<file path="src/rtl/uart_alu_sequencer.sv">
// uart_alu_sequencer: collects operand A, operand B and opcode bytes from the
// UART receiver, validates the opcode, drives the ALU, and hands the result
// byte to the UART transmitter.
// Latency: opcode accept at edge k -> o_tx_start/o_tx_data after edge k+2.
// Backpressure: none towards the receiver. Bytes that arrive while busy
// (EXEC/SEND/WAIT_TX) are dropped and flagged on o_overrun.
//
// Ports:
//   i_clock, i_reset         clock; synchronous active-high reset
//   i_rx_done_tick/i_rx_data received-byte strobe and byte
//   i_tx_done_tick           transmitter finished the current byte
//   i_alu_result             combinational result from the ALU
//   o_alu_a/o_alu_b/o_alu_op registered ALU operands and opcode
//   o_tx_start/o_tx_data     one-cycle start strobe and registered result byte
//   o_busy                   high from opcode accept until tx done
//   o_timeout/o_op_error/o_overrun  one-cycle status pulses
module uart_alu_sequencer #(
  parameter int NB_DATA   = 8,
  parameter int NB_OP     = 6,
  parameter int N_TIMEOUT = 1000000
) (
  input  logic               i_clock,
  input  logic               i_reset,
  input  logic               i_rx_done_tick,
  input  logic [NB_DATA-1:0] i_rx_data,
  input  logic               i_tx_done_tick,
  input  logic [NB_DATA-1:0] i_alu_result,
  output logic [NB_DATA-1:0] o_alu_a,
  output logic [NB_DATA-1:0] o_alu_b,
  output logic [NB_OP-1:0]   o_alu_op,
  output logic               o_tx_start,
  output logic [NB_DATA-1:0] o_tx_data,
  output logic               o_busy,
  output logic               o_timeout,
  output logic               o_op_error,
  output logic               o_overrun
);

  // Counter only has to reach N_TIMEOUT-1; it is cleared at terminal count,
  // so it can never wrap.
  localparam int CNT_W = (N_TIMEOUT > 1) ? $clog2(N_TIMEOUT) : 1;
  localparam logic [CNT_W-1:0] CNT_LAST = CNT_W'(N_TIMEOUT - 1);
  localparam logic [CNT_W-1:0] CNT_ONE  = CNT_W'(1);

  typedef enum logic [2:0] {
    WAIT_A,
    WAIT_B,
    WAIT_OP,
    EXEC,
    SEND,
    WAIT_TX
  } state_t;

  state_t             state_q;
  logic [CNT_W-1:0]   cnt_q;
  logic [CNT_W-1:0]   cnt_d;
  logic [NB_DATA-1:0] alu_a_q;
  logic [NB_DATA-1:0] alu_b_q;
  logic [NB_OP-1:0]   alu_op_q;
  logic [NB_DATA-1:0] tx_data_q;
  logic               tx_start_q;
  logic               busy_q;
  logic               timeout_q;
  logic               op_error_q;
  logic               overrun_q;

  logic               op_valid;
  logic               cnt_last;

  // Opcode byte is legal only when the bits above the opcode field are zero
  // and the field holds one of the supported ALU functions.
  always_comb begin
    op_valid = 1'b0;
    if (i_rx_data[NB_DATA-1:NB_OP] == '0) begin
      case (i_rx_data[NB_OP-1:0])
        NB_OP'(6'b100000),  // ADD
        NB_OP'(6'b100010),  // SUB
        NB_OP'(6'b100100),  // AND
        NB_OP'(6'b100101),  // OR
        NB_OP'(6'b100110),  // XOR
        NB_OP'(6'b100111),  // NOR
        NB_OP'(6'b000011),  // SRA
        NB_OP'(6'b000010):  // SRL
          op_valid = 1'b1;
        default:
          op_valid = 1'b0;
      endcase
    end
  end

  assign cnt_last = (cnt_q == CNT_LAST);
  assign cnt_d    = cnt_q + CNT_ONE;

  always_ff @(posedge i_clock) begin
    if (i_reset) begin
      state_q    <= WAIT_A;
      cnt_q      <= '0;
      alu_a_q    <= '0;
      alu_b_q    <= '0;
      alu_op_q   <= '0;
      tx_data_q  <= '0;
      tx_start_q <= 1'b0;
      busy_q     <= 1'b0;
      timeout_q  <= 1'b0;
      op_error_q <= 1'b0;
      overrun_q  <= 1'b0;
    end else begin
      // Status outputs are single-cycle pulses unless re-armed below.
      tx_start_q <= 1'b0;
      timeout_q  <= 1'b0;
      op_error_q <= 1'b0;
      // busy_q is high exactly in EXEC/SEND/WAIT_TX, where bytes are dropped.
      overrun_q  <= i_rx_done_tick & busy_q;

      case (state_q)
        WAIT_A: begin
          if (i_rx_done_tick) begin
            alu_a_q <= i_rx_data;
            cnt_q   <= '0;
            state_q <= WAIT_B;
          end
        end

        WAIT_B: begin
          // An arriving byte takes priority over the terminal count.
          if (i_rx_done_tick) begin
            alu_b_q <= i_rx_data;
            cnt_q   <= '0;
            state_q <= WAIT_OP;
          end else if (cnt_last) begin
            timeout_q <= 1'b1;
            cnt_q     <= '0;
            state_q   <= WAIT_A;
          end else begin
            cnt_q <= cnt_d;
          end
        end

        WAIT_OP: begin
          if (i_rx_done_tick) begin
            cnt_q <= '0;
            if (op_valid) begin
              alu_op_q <= i_rx_data[NB_OP-1:0];
              busy_q   <= 1'b1;
              state_q  <= EXEC;
            end else begin
              op_error_q <= 1'b1;
              state_q    <= WAIT_A;
            end
          end else if (cnt_last) begin
            timeout_q <= 1'b1;
            cnt_q     <= '0;
            state_q   <= WAIT_A;
          end else begin
            cnt_q <= cnt_d;
          end
        end

        // One cycle for the ALU output to settle on the new operands.
        EXEC: begin
          state_q <= SEND;
        end

        SEND: begin
          tx_data_q  <= i_alu_result;
          tx_start_q <= 1'b1;
          state_q    <= WAIT_TX;
        end

        WAIT_TX: begin
          if (i_tx_done_tick) begin
            busy_q  <= 1'b0;
            state_q <= WAIT_A;
          end
        end

        default: begin
          busy_q  <= 1'b0;
          cnt_q   <= '0;
          state_q <= WAIT_A;
        end
      endcase
    end
  end

  assign o_alu_a    = alu_a_q;
  assign o_alu_b    = alu_b_q;
  assign o_alu_op   = alu_op_q;
  assign o_tx_start = tx_start_q;
  assign o_tx_data  = tx_data_q;
  assign o_busy     = busy_q;
  assign o_timeout  = timeout_q;
  assign o_op_error = op_error_q;
  assign o_overrun  = overrun_q;

endmodule

</file>
<file path="config.mk">
export PLATFORM = asap7
export DESIGN_NAME = uart_alu_sequencer
export DESIGN_NICKNAME = d
export VERILOG_FILES = /design/src/rtl/uart_alu_sequencer.sv
export SDC_FILE = /design/constraint.sdc
export NUM_CORES = 1
export LEC_CHECK = 0
export BUFFER_PORTS_ARGS = -buffer_cell BUFx2_ASAP7_75t_R
export CORE_ASPECT_RATIO = 1.1
export CORE_MARGIN = 1.2
export CORE_UTILIZATION = 40
export CORNER = WC
export DETAILED_ROUTE_END_ITERATION = 6
export GPL_TIMING_DRIVEN = 0
export MAX_ROUTING_LAYER = M5
export PLACE_DENSITY = 0.68
export SLEW_MARGIN = 20
export SYNTH_ARGS = -nofsm -noshare
export SYNTH_HDL_FRONTEND = slang
export SYNTH_SLANG_ARGS = --single-unit
</file>
<file path="constraint.sdc">
# times in ps, capacitances in fF
create_clock -name i_clock -period 500 [get_ports i_clock]
set_clock_uncertainty 15 [all_clocks]
set_input_delay 25 -clock i_clock [delete_from_list [all_inputs] [get_ports i_clock]]
set_output_delay 25 -clock i_clock [all_outputs]
set_load 0.5 [all_outputs]
</file>
==> flow_summary.toml, run 1 <==
[route]
drtPass1Iterations = 4
viasPerCell = 6.103
route.detailed.wl_per_inst_um = 1.586
ant_nets = 0
drt_iter0_markers = 60
drc_errors = 0
drt-total-wl_um = 828
via_count = 3186

[worst_setup_path]
cp.depth = 8
worstPathCellList = "BUFx6f -> INVx2 -> OR3x1 -> OA21x2 -> BUFx4f -> AOI21x1 -> BUFx4f -> AND3x2"
r2r_slack_ps = 17
arrival_ps = 538
r2r_start = "state_q[2]"
cp_max_fo = 10
critPathBufInv = 4
cp_common_cell = "BUFx4f"
critPathSlowestCell = "DFFHQNx1"
crit_path_end = "cnt_q[13]"
required_ps = 555
crit_start = "state_q[2]"
critPathKind = "flop to flop"
crit_family = "buffers and inverters"
worstSetupStartpointType = "flop"
rr_worst_depth = 8
critPathMaxStageDelay_ps = 87
timing.rr.end = "cnt_q[13]"
critPathCaptureType = "flop"

[logic_synthesis]
synth_seq_area_share = 0.3895
yosys-top-cells-area = "DFFHQNx1 39%, OA211x2 11%, BUFx2 7.9%"
netlist.area_leader.share = 0.3895
synth.cell_area_um2 = 43.42
synth_warnings = 1
async_flop_share = 0
syn-num-nets = 372
synth.most_common_cell = "DFFHQNx1"
ys.flop_type = "DFFHQNx1"
post-synth-top-area-cell = "DFFHQNx1"
postSynthCellCount = 352
ys_ff_latch = 58
synth.top_cells.by_count = "58 x DFFHQNx1, 57 x INVx1, 47 x BUFx2, 41 x OA211x2, 34 x NAND2x1"
ys_types = 33
avgSynthCellArea_um2 = 0.1233

[outcome]
status = "complete, no violations"

[pwr]
powerDensity_nw_per_um2 = 4208
peakVddDrop_mv = 1.606
p_leak_nw = 714.2

[clock_network]
htree_levels = 3
clkLatencyLatePin_ps = 92
clk_pin_slew_ps = 43
clkSinkCount = 58
cts_buffers = 9
root_buffer = "BUFx2"
cts_setup_buffers = 0
clk_path_buf_depth = 2
cts_tree = "done"

[floorplan]
die_w_um = 12.33
std_cell_rows = 39
coreArea_um2 = 104.1
dieArea_um2 = 164.4
start_util = 0.4173
chipHeight_um = 13.33
ios = 55

[timing]
worst_slew_pin_slew_ps = 98.99
finalMaxSlewViolations = 0
final_hold_viol_count = 0
hold_slack_ps = 13.70
fin_crit_sh = 0.9662
setup-tns-final_ps = 0
slew_headroom = 0.6906
finalSetupViolCount = 0
period_needed_ps = 483.1
rsz0062_at_grt = "no"
fmax_mhz = 2070

[placed_design]
port_buffers = 54
gp_congestion = 0.5589
hpwl_um = 602.7

[hold_path]
hp-class = "input port to flop"
whs_path_depth = 4

[global_route]
grt_use_total = 0.08402
grt_start_max_net_pins = 11
grt_pass1_vias = 3079
grt_overflow_total = 0
grt_pass1_wl_um = 1398

[cells_and_area]
num_antenna_cells = 0
area_growth_pct = 21.49
fin_nets = 461
final_layout_size_suffix_gt1_frac = 0.4932

[run]
cap_viol_max_count = 0
[worst min-delay path by stage]
stage	start	endpoint	slack (ps)
5_1_grt	i_alu_result[1]	o_tx_data[1]	2
3_5_place_dp	i_rx_done_tick	o_overrun	56
6_report	i_reset	state_q[0]	14
2_1_floorplan	i_rx_done_tick	o_overrun	14
4_1_cts	i_rx_done_tick	o_overrun	3
3_3_place_gp	i_rx_done_tick	o_overrun	57
[cell usage in the layout (no fill, tap or decap), types with 4 or more instances in the layout]
master / n
AO31x2: 6
NAND2x1: 34
AOI21x1: 4
OAI21x1: 5
AND3x1: 12
DFFHQNx1: 58
OA21x2: 5
OR2x2: 5
OR3x1: 11
OR5x1: 4
BUFx3: 4
INVx1: 57
OA211x2: 41
OR4x1: 8
BUFx4f: 4
BUFx2: 134
AND2x2: 5
AO21x1: 7
NOR2x1: 9
AND5x1: 5
[metrics by stage]
stage / util / cell area, um2 / power [mW] / instances / worst slack, ps
floorplan: - / 43.42 / 0.1448 / 352 / 53.04
global placement: 0.4770 / 49.63 / 0.1540 / 484 / 27.99
CTS: 0.5062 / 52.68 / 0.2235 / 521 / 16.91
finish: 0.5069 / 52.75 / 0.2220 / 522 / 16.88
detailed placement: 0.4770 / 49.63 / 0.1542 / 484 / 20.25
global route: 0.5069 / 52.75 / 0.2298 / 522 / 3.256
[metal layers]
metal	GRT usage	wire length, um	vias to the layer above
M4	0.02125	58	33
M7	-	0	-
M3	0.1240	386	151
M1	-	-	1329
M2	0.1464	354	1673
M5	0.02393	29	0
M6	-	0	0
[power breakdown]
part / leakage [nW] / switching, mW / internal, mW
registers: 149 / 0.00250 / 0.113
logic: 543 / 0.0170 / 0.0189
clock network: 21.8 / 0.0367 / 0.0334
[sequential cells by signal, indices dropped and copies added, names as in the netlist]
signal / flops
cnt_q: 20
o_alu_a: 8
o_alu_b: 8
o_tx_data: 8
o_alu_op: 6
state_q: 3
o_busy: 1
o_op_error: 1
o_overrun: 1
o_timeout: 1
o_tx_start: 1
[cell type report]
class	instances	area, um2
plain buffers	55	4.301
clock inverters	1	0.07290
repair buffers	78	5.686
multi-input cells	180	19.60
inverters	59	2.610
flip-flops and latches	58	16.91
clock buffers	13	1.298
well taps	78	2.274
fillers	581	51.31
[kinds of logic after synthesis]
group                     after synthesis  share of synthesized area
AOI/OAI and AO/OA                      72                     0.2085
xor gates and xnor gates                2                   0.007388
buffers and inverters                 114                     0.1592
DFF                                    58                     0.3895
and+or+nand+nor                       106                     0.2354
[tightest hold or removal path: stages]
cell and delay (ps):
BUFx2 19, BUFx2 29, BUFx2 48, AOI211x1 22
[timing repair]
item | 4_1_cts | 5_1_grt
endpoints found under the hold margin | 36 | 2
hold buffers | 23 | 1
resized for setup | 0 | 0
Note: power is estimated with default switching activity, not from simulation.
==> run 2: changes to the inputs <==
Settings changed: ABC_AREA from default to 1.
==> flow_summary.toml, run 2 <==
[logic_synthesis]
netlist.area_leader.share = 0.3423
yosys-top-cells-area = "DFFHQNx1 34%, NAND2x1 8.3%, OA211x2 5.9%"
post-synth-top-area-cell = "DFFHQNx1"
synth_warnings = 1
synth.top_cells.by_count = "62 x INVx1, 58 x DFFHQNx1, 47 x NAND2x1, 32 x NOR2x1, 30 x BUFx2"
postSynthCellCount = 393
syn-num-nets = 413
avgSynthCellArea_um2 = 0.1257
async_flop_share = 0
ys_ff_latch = 58
synth.cell_area_um2 = 49.41
ys_types = 35
synth_seq_area_share = 0.3423
ys.flop_type = "DFFHQNx1"
synth.most_common_cell = "INVx1"

[route]
drt-total-wl_um = 871
wl_m3_um = 447
route.detailed.wl_per_inst_um = 1.528
drtPass1Iterations = 4
m2_length_um = 331
via_count = 3247
viasPerCell = 5.696
top_layer = "M5"
drt_iter0_markers = 52
ant_nets = 0
dr_wl_m4_um = 56
drc_errors = 0

[clock_network]
root_buffer = "BUFx4"
clkSinkCount = 58
cts_buffers = 9
htree_levels = 3
cts_setup_buffers = 0
clkLatencyLatePin_ps = 89
clk_pin_slew_ps = 30
cts_tree = "done"
clk_path_buf_depth = 2

[cells_and_area]
fin_nets = 501
multi_input_area_um2 = 25.14
fillers = 611
regArea_um2 = 16.91
final_cell_mix = "108 x BUFx2, 62 x INVx1, 58 x DFFHQNx1, 47 x NAND2x1, 32 x NOR2x1"
final_layout_size_suffix_gt1_frac = 0.4547
regMostFlops = "cnt_q"
largest_reg_flops = 20
area_growth_pct = 20.01
num_antenna_cells = 0
mostFrequentLayoutCell = "BUFx2"

[worst_setup_path]
cp_max_fo = 10
worstPathCellList = "INVx2 -> AND3x4 -> OAI21x1 -> AOI21x1 -> OAI21x1 -> BUFx12f -> NOR3x2"
arrival_ps = 513
crit_family = "compound AO/OA/AOI/OAI gates"
r2r_slack_ps = 38
critPathBufInv = 2
critPathSlowestCell = "DFFHQNx1"
critPathMaxStageDelay_ps = 122
required_ps = 552
critPathCaptureType = "flop"
cp_common_cell = "OAI21x1"
worstSetupStartpointType = "flop"
critPathKind = "flop to flop"

[timing]
period_needed_ps = 461.7
final_hold_viol_count = 0
rsz0062_at_grt = "no"
slew_headroom = 0.6449
worst_slew_pin_slew_ps = 113.6
finalMaxSlewViolations = 0
fmax_mhz = 2166
setup-tns-final_ps = 0
hold_slack_ps = 12.39
finalSetupViolCount = 0
fin_crit_sh = 0.9233

[floorplan]
die_w_um = 13.00
std_cell_rows = 42
chipHeight_um = 14.06
ios = 55
dieArea_um2 = 182.7
coreArea_um2 = 119.4
start_util = 0.4138

[outcome]
status = "complete, no violations"

[pwr]
peakVddDrop_mv = 2.416
powerDensity_nw_per_um2 = 4241
p_leak_nw = 783.7

[placed_design]
port_buffers = 52
gp_congestion = 0.6087
hpwl_um = 681.4

[run]
cap_viol_max_count = 0

[hold_path]
hp-class = "input port to flop"

[global_route]
grt_pass1_wl_um = 1479
grt_overflow_total = 0
grt_use_total = 0.08094
grt_start_max_net_pins = 11
grt_pass1_vias = 3160
## run 2: changes by cell type after synthesis, sizes merged, moves of 5 or more
cell   before  now
OR3        11    6
OA211      41   25
AOI21       4   17
NAND2      35   54
NAND3       3    9
NOR2        9   41
AND2        5   12
AO31        6    0
NOR3        2   11
OA21        5   12
BUF        55   43
OR4        11    1
INV        59   68
AND3       14    9
## run 2: worst paths after layout
kind | start | end | cells after the start
max | state_q[1] | cnt_q[1] | 7
min | i_reset | cnt_q[13] | 4
max reg2reg | state_q[1] | cnt_q[1] | 7
min reg2reg | o_alu_op[4] | o_alu_op[4] | 2
## run 2: timing repair
item / 4_1_cts / 5_1_grt
hold buffers: 24 / 1
endpoints found under the hold margin: 28 / 1
resized for setup: 0 / 0
## run 2: area by class of cell
class	count	share of cell area
multi-input combinational	224	0.4239
sequential	58	0.2852
timing repair buffer	77	0.09466
buffer	43	0.07106
inverter	68	0.05311
tap	84	0.04131
clock buffer	13	0.02705
clock inverter	3	0.003688
## run 2: per-layer routing
metal / global-route usage / vias to the layer above
M1: - / 1384
M2: 0.1278 / 1718
M3: 0.1320 / 106
M4: 0.02110 / 39
M5: 0.02063 / 0
M6: - / 0
M7: - / -
## run 2: logic make-up (layout without fill, tap and decap cells)
kind of cell | after synthesis | in the layout | share of synthesized area
compound gates | 70 | 70 | 0.1587
xor+xnor | 4 | 4 | 0.01298
buf+inv | 111 | 204 | 0.1490
flops | 58 | 58 | 0.3423
simple gates | 150 | 150 | 0.3370
## run 2: where the power goes
part	leakage (nW)	switching [mW]	internal, mW
Sequential	150	0.00235	0.114
Combinational	602	0.0230	0.0227
Clock	31.7	0.0403	0.0483
## run 2: stage by stage
stage	utilization	instances	setup slack, ps	power (mW)	area, um2
6_report	0.4966	570	38.35	0.2515	59.30
5_1_grt	0.4966	570	18.94	0.2594	59.30
4_1_cts	0.4960	569	41.04	0.2534	59.22
3_5_place_dp	0.4661	529	41.55	0.1648	55.65
3_3_place_gp	0.4661	529	45.56	0.1644	55.65
2_1_floorplan	-	393	79.75	0.1552	49.41
## run 2: worst min-delay path: cells and delay by family
kind,cells,cell delay [ps]
buffers and inverters,3,95
AO/OA/AOI/OAI,1,18
==> run 3: changes to the inputs <==
Settings changed: CORE_UTILIZATION 40 to 37, CTS_CLUSTER_DIAMETER from default to 15, PLACE_DENSITY 0.68 to 0.64.
==> flow_summary.toml, run 3 (synthesized netlist as in run 2, its figures left out) <==
[timing]
slew_headroom = 0.6448
final_hold_viol_count = 0
setup-tns-final_ps = 0
finalMaxSlewViolations = 0
fmax_mhz = 2195
fin_crit_sh = 0.9111
period_needed_ps = 455.6
setup_ws_ps = 44.44
finalSetupViolCount = 0
rsz0062_at_grt = "no"
worst_slew_pin_slew_ps = 113.7

[hold_path]
min_to = "cnt_q[13]"
whs_path_depth = 4
hp-class = "input port to flop"
hp-start = "i_reset"

[cells_and_area]
final_cell_mix = "108 x BUFx2, 62 x INVx1, 58 x DFFHQNx1, 47 x NAND2x1, 32 x NOR2x1"
fin_nets = 501
final_cell_area_um2 = 59.97
multi_input_area_um2 = 25.14
mostFrequentLayoutCell = "BUFx2"
regArea_um2 = 16.91
regMostFlops = "cnt_q"
fillers = 692
largest_reg_flops = 20
final_layout_size_suffix_gt1_frac = 0.4547
area_growth_pct = 21.36
num_antenna_cells = 0

[worst_setup_path]
crit_start = "state_q[1]"
cp_max_fo = 10
worstSetupStartpointType = "flop"
critPathKind = "flop to flop"
critPathCaptureType = "flop"
r2r_start = "state_q[1]"
rr_worst_depth = 7
required_ps = 552
arrival_ps = 507
timing.rr.end = "cnt_q[17]"
r2r_slack_ps = 44

[global_route]
grt_start_max_net_pins = 11
grt_pass1_wl_um = 1448
grt_overflow_total = 0
grt_pass1_vias = 3154
grt_use_total = 0.07460

[clock_network]
cts_hold_buf = 24
clkLatencyLatePin_ps = 88
htree_levels = 3
cts_tree = "done"
clk_pin_slew_ps = 32
clk_path_buf_depth = 2
cts_buffers = 9
root_buffer = "BUFx4"
clkSinkCount = 58
cts_setup_buffers = 0
cts_resized = 0

[pwr]
seq_power_share = 0.425
switching_share = 0.2395
p_leak_nw = 796.7
switchingPower_uw = 65.68
comb_power_share = 0.169
peakVddDrop_mv = 2.395
p_int_uw = 207.8
clkPwrFrac = 0.406
powerDensity_nw_per_um2 = 4573

[floorplan]
dieArea_um2 = 194.8
ios = 55
chipHeight_um = 14.52
die_w_um = 13.42
std_cell_rows = 44
start_util = 0.3794
coreArea_um2 = 130.2

[route]
ant_nets = 0
drtPass1Iterations = 3
drt-total-wl_um = 872
via_count = 3230
viasPerCell = 5.627
route.detailed.wl_per_inst_um = 1.519
drt_iter0_markers = 50
drc_errors = 0

[placed_design]
port_buffers = 52
hpwl_um = 681.4
gp_congestion = 0.5906
place_area_um2 = 55.77
dp_slack_ps = 44.15

[run]
cap_viol_max_count = 0

[outcome]
status = "complete, no violations"
run 3: cell type report:
cell class                 count  share of cell area
multi-input combinational    224              0.4192
sequential                    58              0.2820
timing repair buffer          77             0.09361
buffer                        43             0.07027
inverter                      68             0.05252
tap                           88             0.04279
clock buffer                  15             0.03841
clock inverter                 1            0.001216
run 3: metrics by stage:
step | instances | total power, mW | hold WS [ps] | utilization
finish | 574 | 0.2742 | 12.56 | 0.4605
global route | 574 | 0.2831 | 8.343 | 0.4605
CTS | 573 | 0.2769 | 1.351 | 0.4599
detailed placement | 533 | 0.1648 | 57.40 | 0.4282
global placement | 533 | 0.1645 | 57.13 | 0.4282
floorplan | 393 | 0.1552 | 27.14 | -
run 3: power groups by stage:
| stage | Sequential, mW | Combinational (mW) | Clock, mW |
|---|---|---|---|
| CTS | 0.117 | 0.0467 | 0.114 |
| global route | 0.117 | 0.0488 | 0.117 |
| global placement | 0.121 | 0.0437 | 0 |
| finish | 0.117 | 0.0462 | 0.111 |
| detailed placement | 0.121 | 0.0440 | 0 |
| floorplan | 0.121 | 0.0346 | 0 |
run 3: critical path, stage by stage (launching register included):
cell and delay, ps:
DFFHQNx1 123, INVx2 43, AND3x4 52, OAI21x1 21
AOI21x1 51, OAI21x1 52, BUFx12f 50, AOI21x1 22
run 3: worst max path at each step:
stage / cells past startpoint / to / slack (ps)
after floorplan: 7 / cnt_q[10] / 80
after global placement: 7 / cnt_q[17] / 47
after detailed placement: 7 / cnt_q[17] / 44
after CTS: 7 / cnt_q[17] / 41
after global routing: 7 / cnt_q[17] / 23
final: 7 / cnt_q[17] / 44
run 3: metal layers:
layer	up-vias	wire length, um	track usage
M1	1384	-	-
M6	0	0	-
M2	1682	360	0.1265
M7	-	0	-
M5	0	27	0.02095
M4	36	59	0.01748
M3	128	424	0.1144
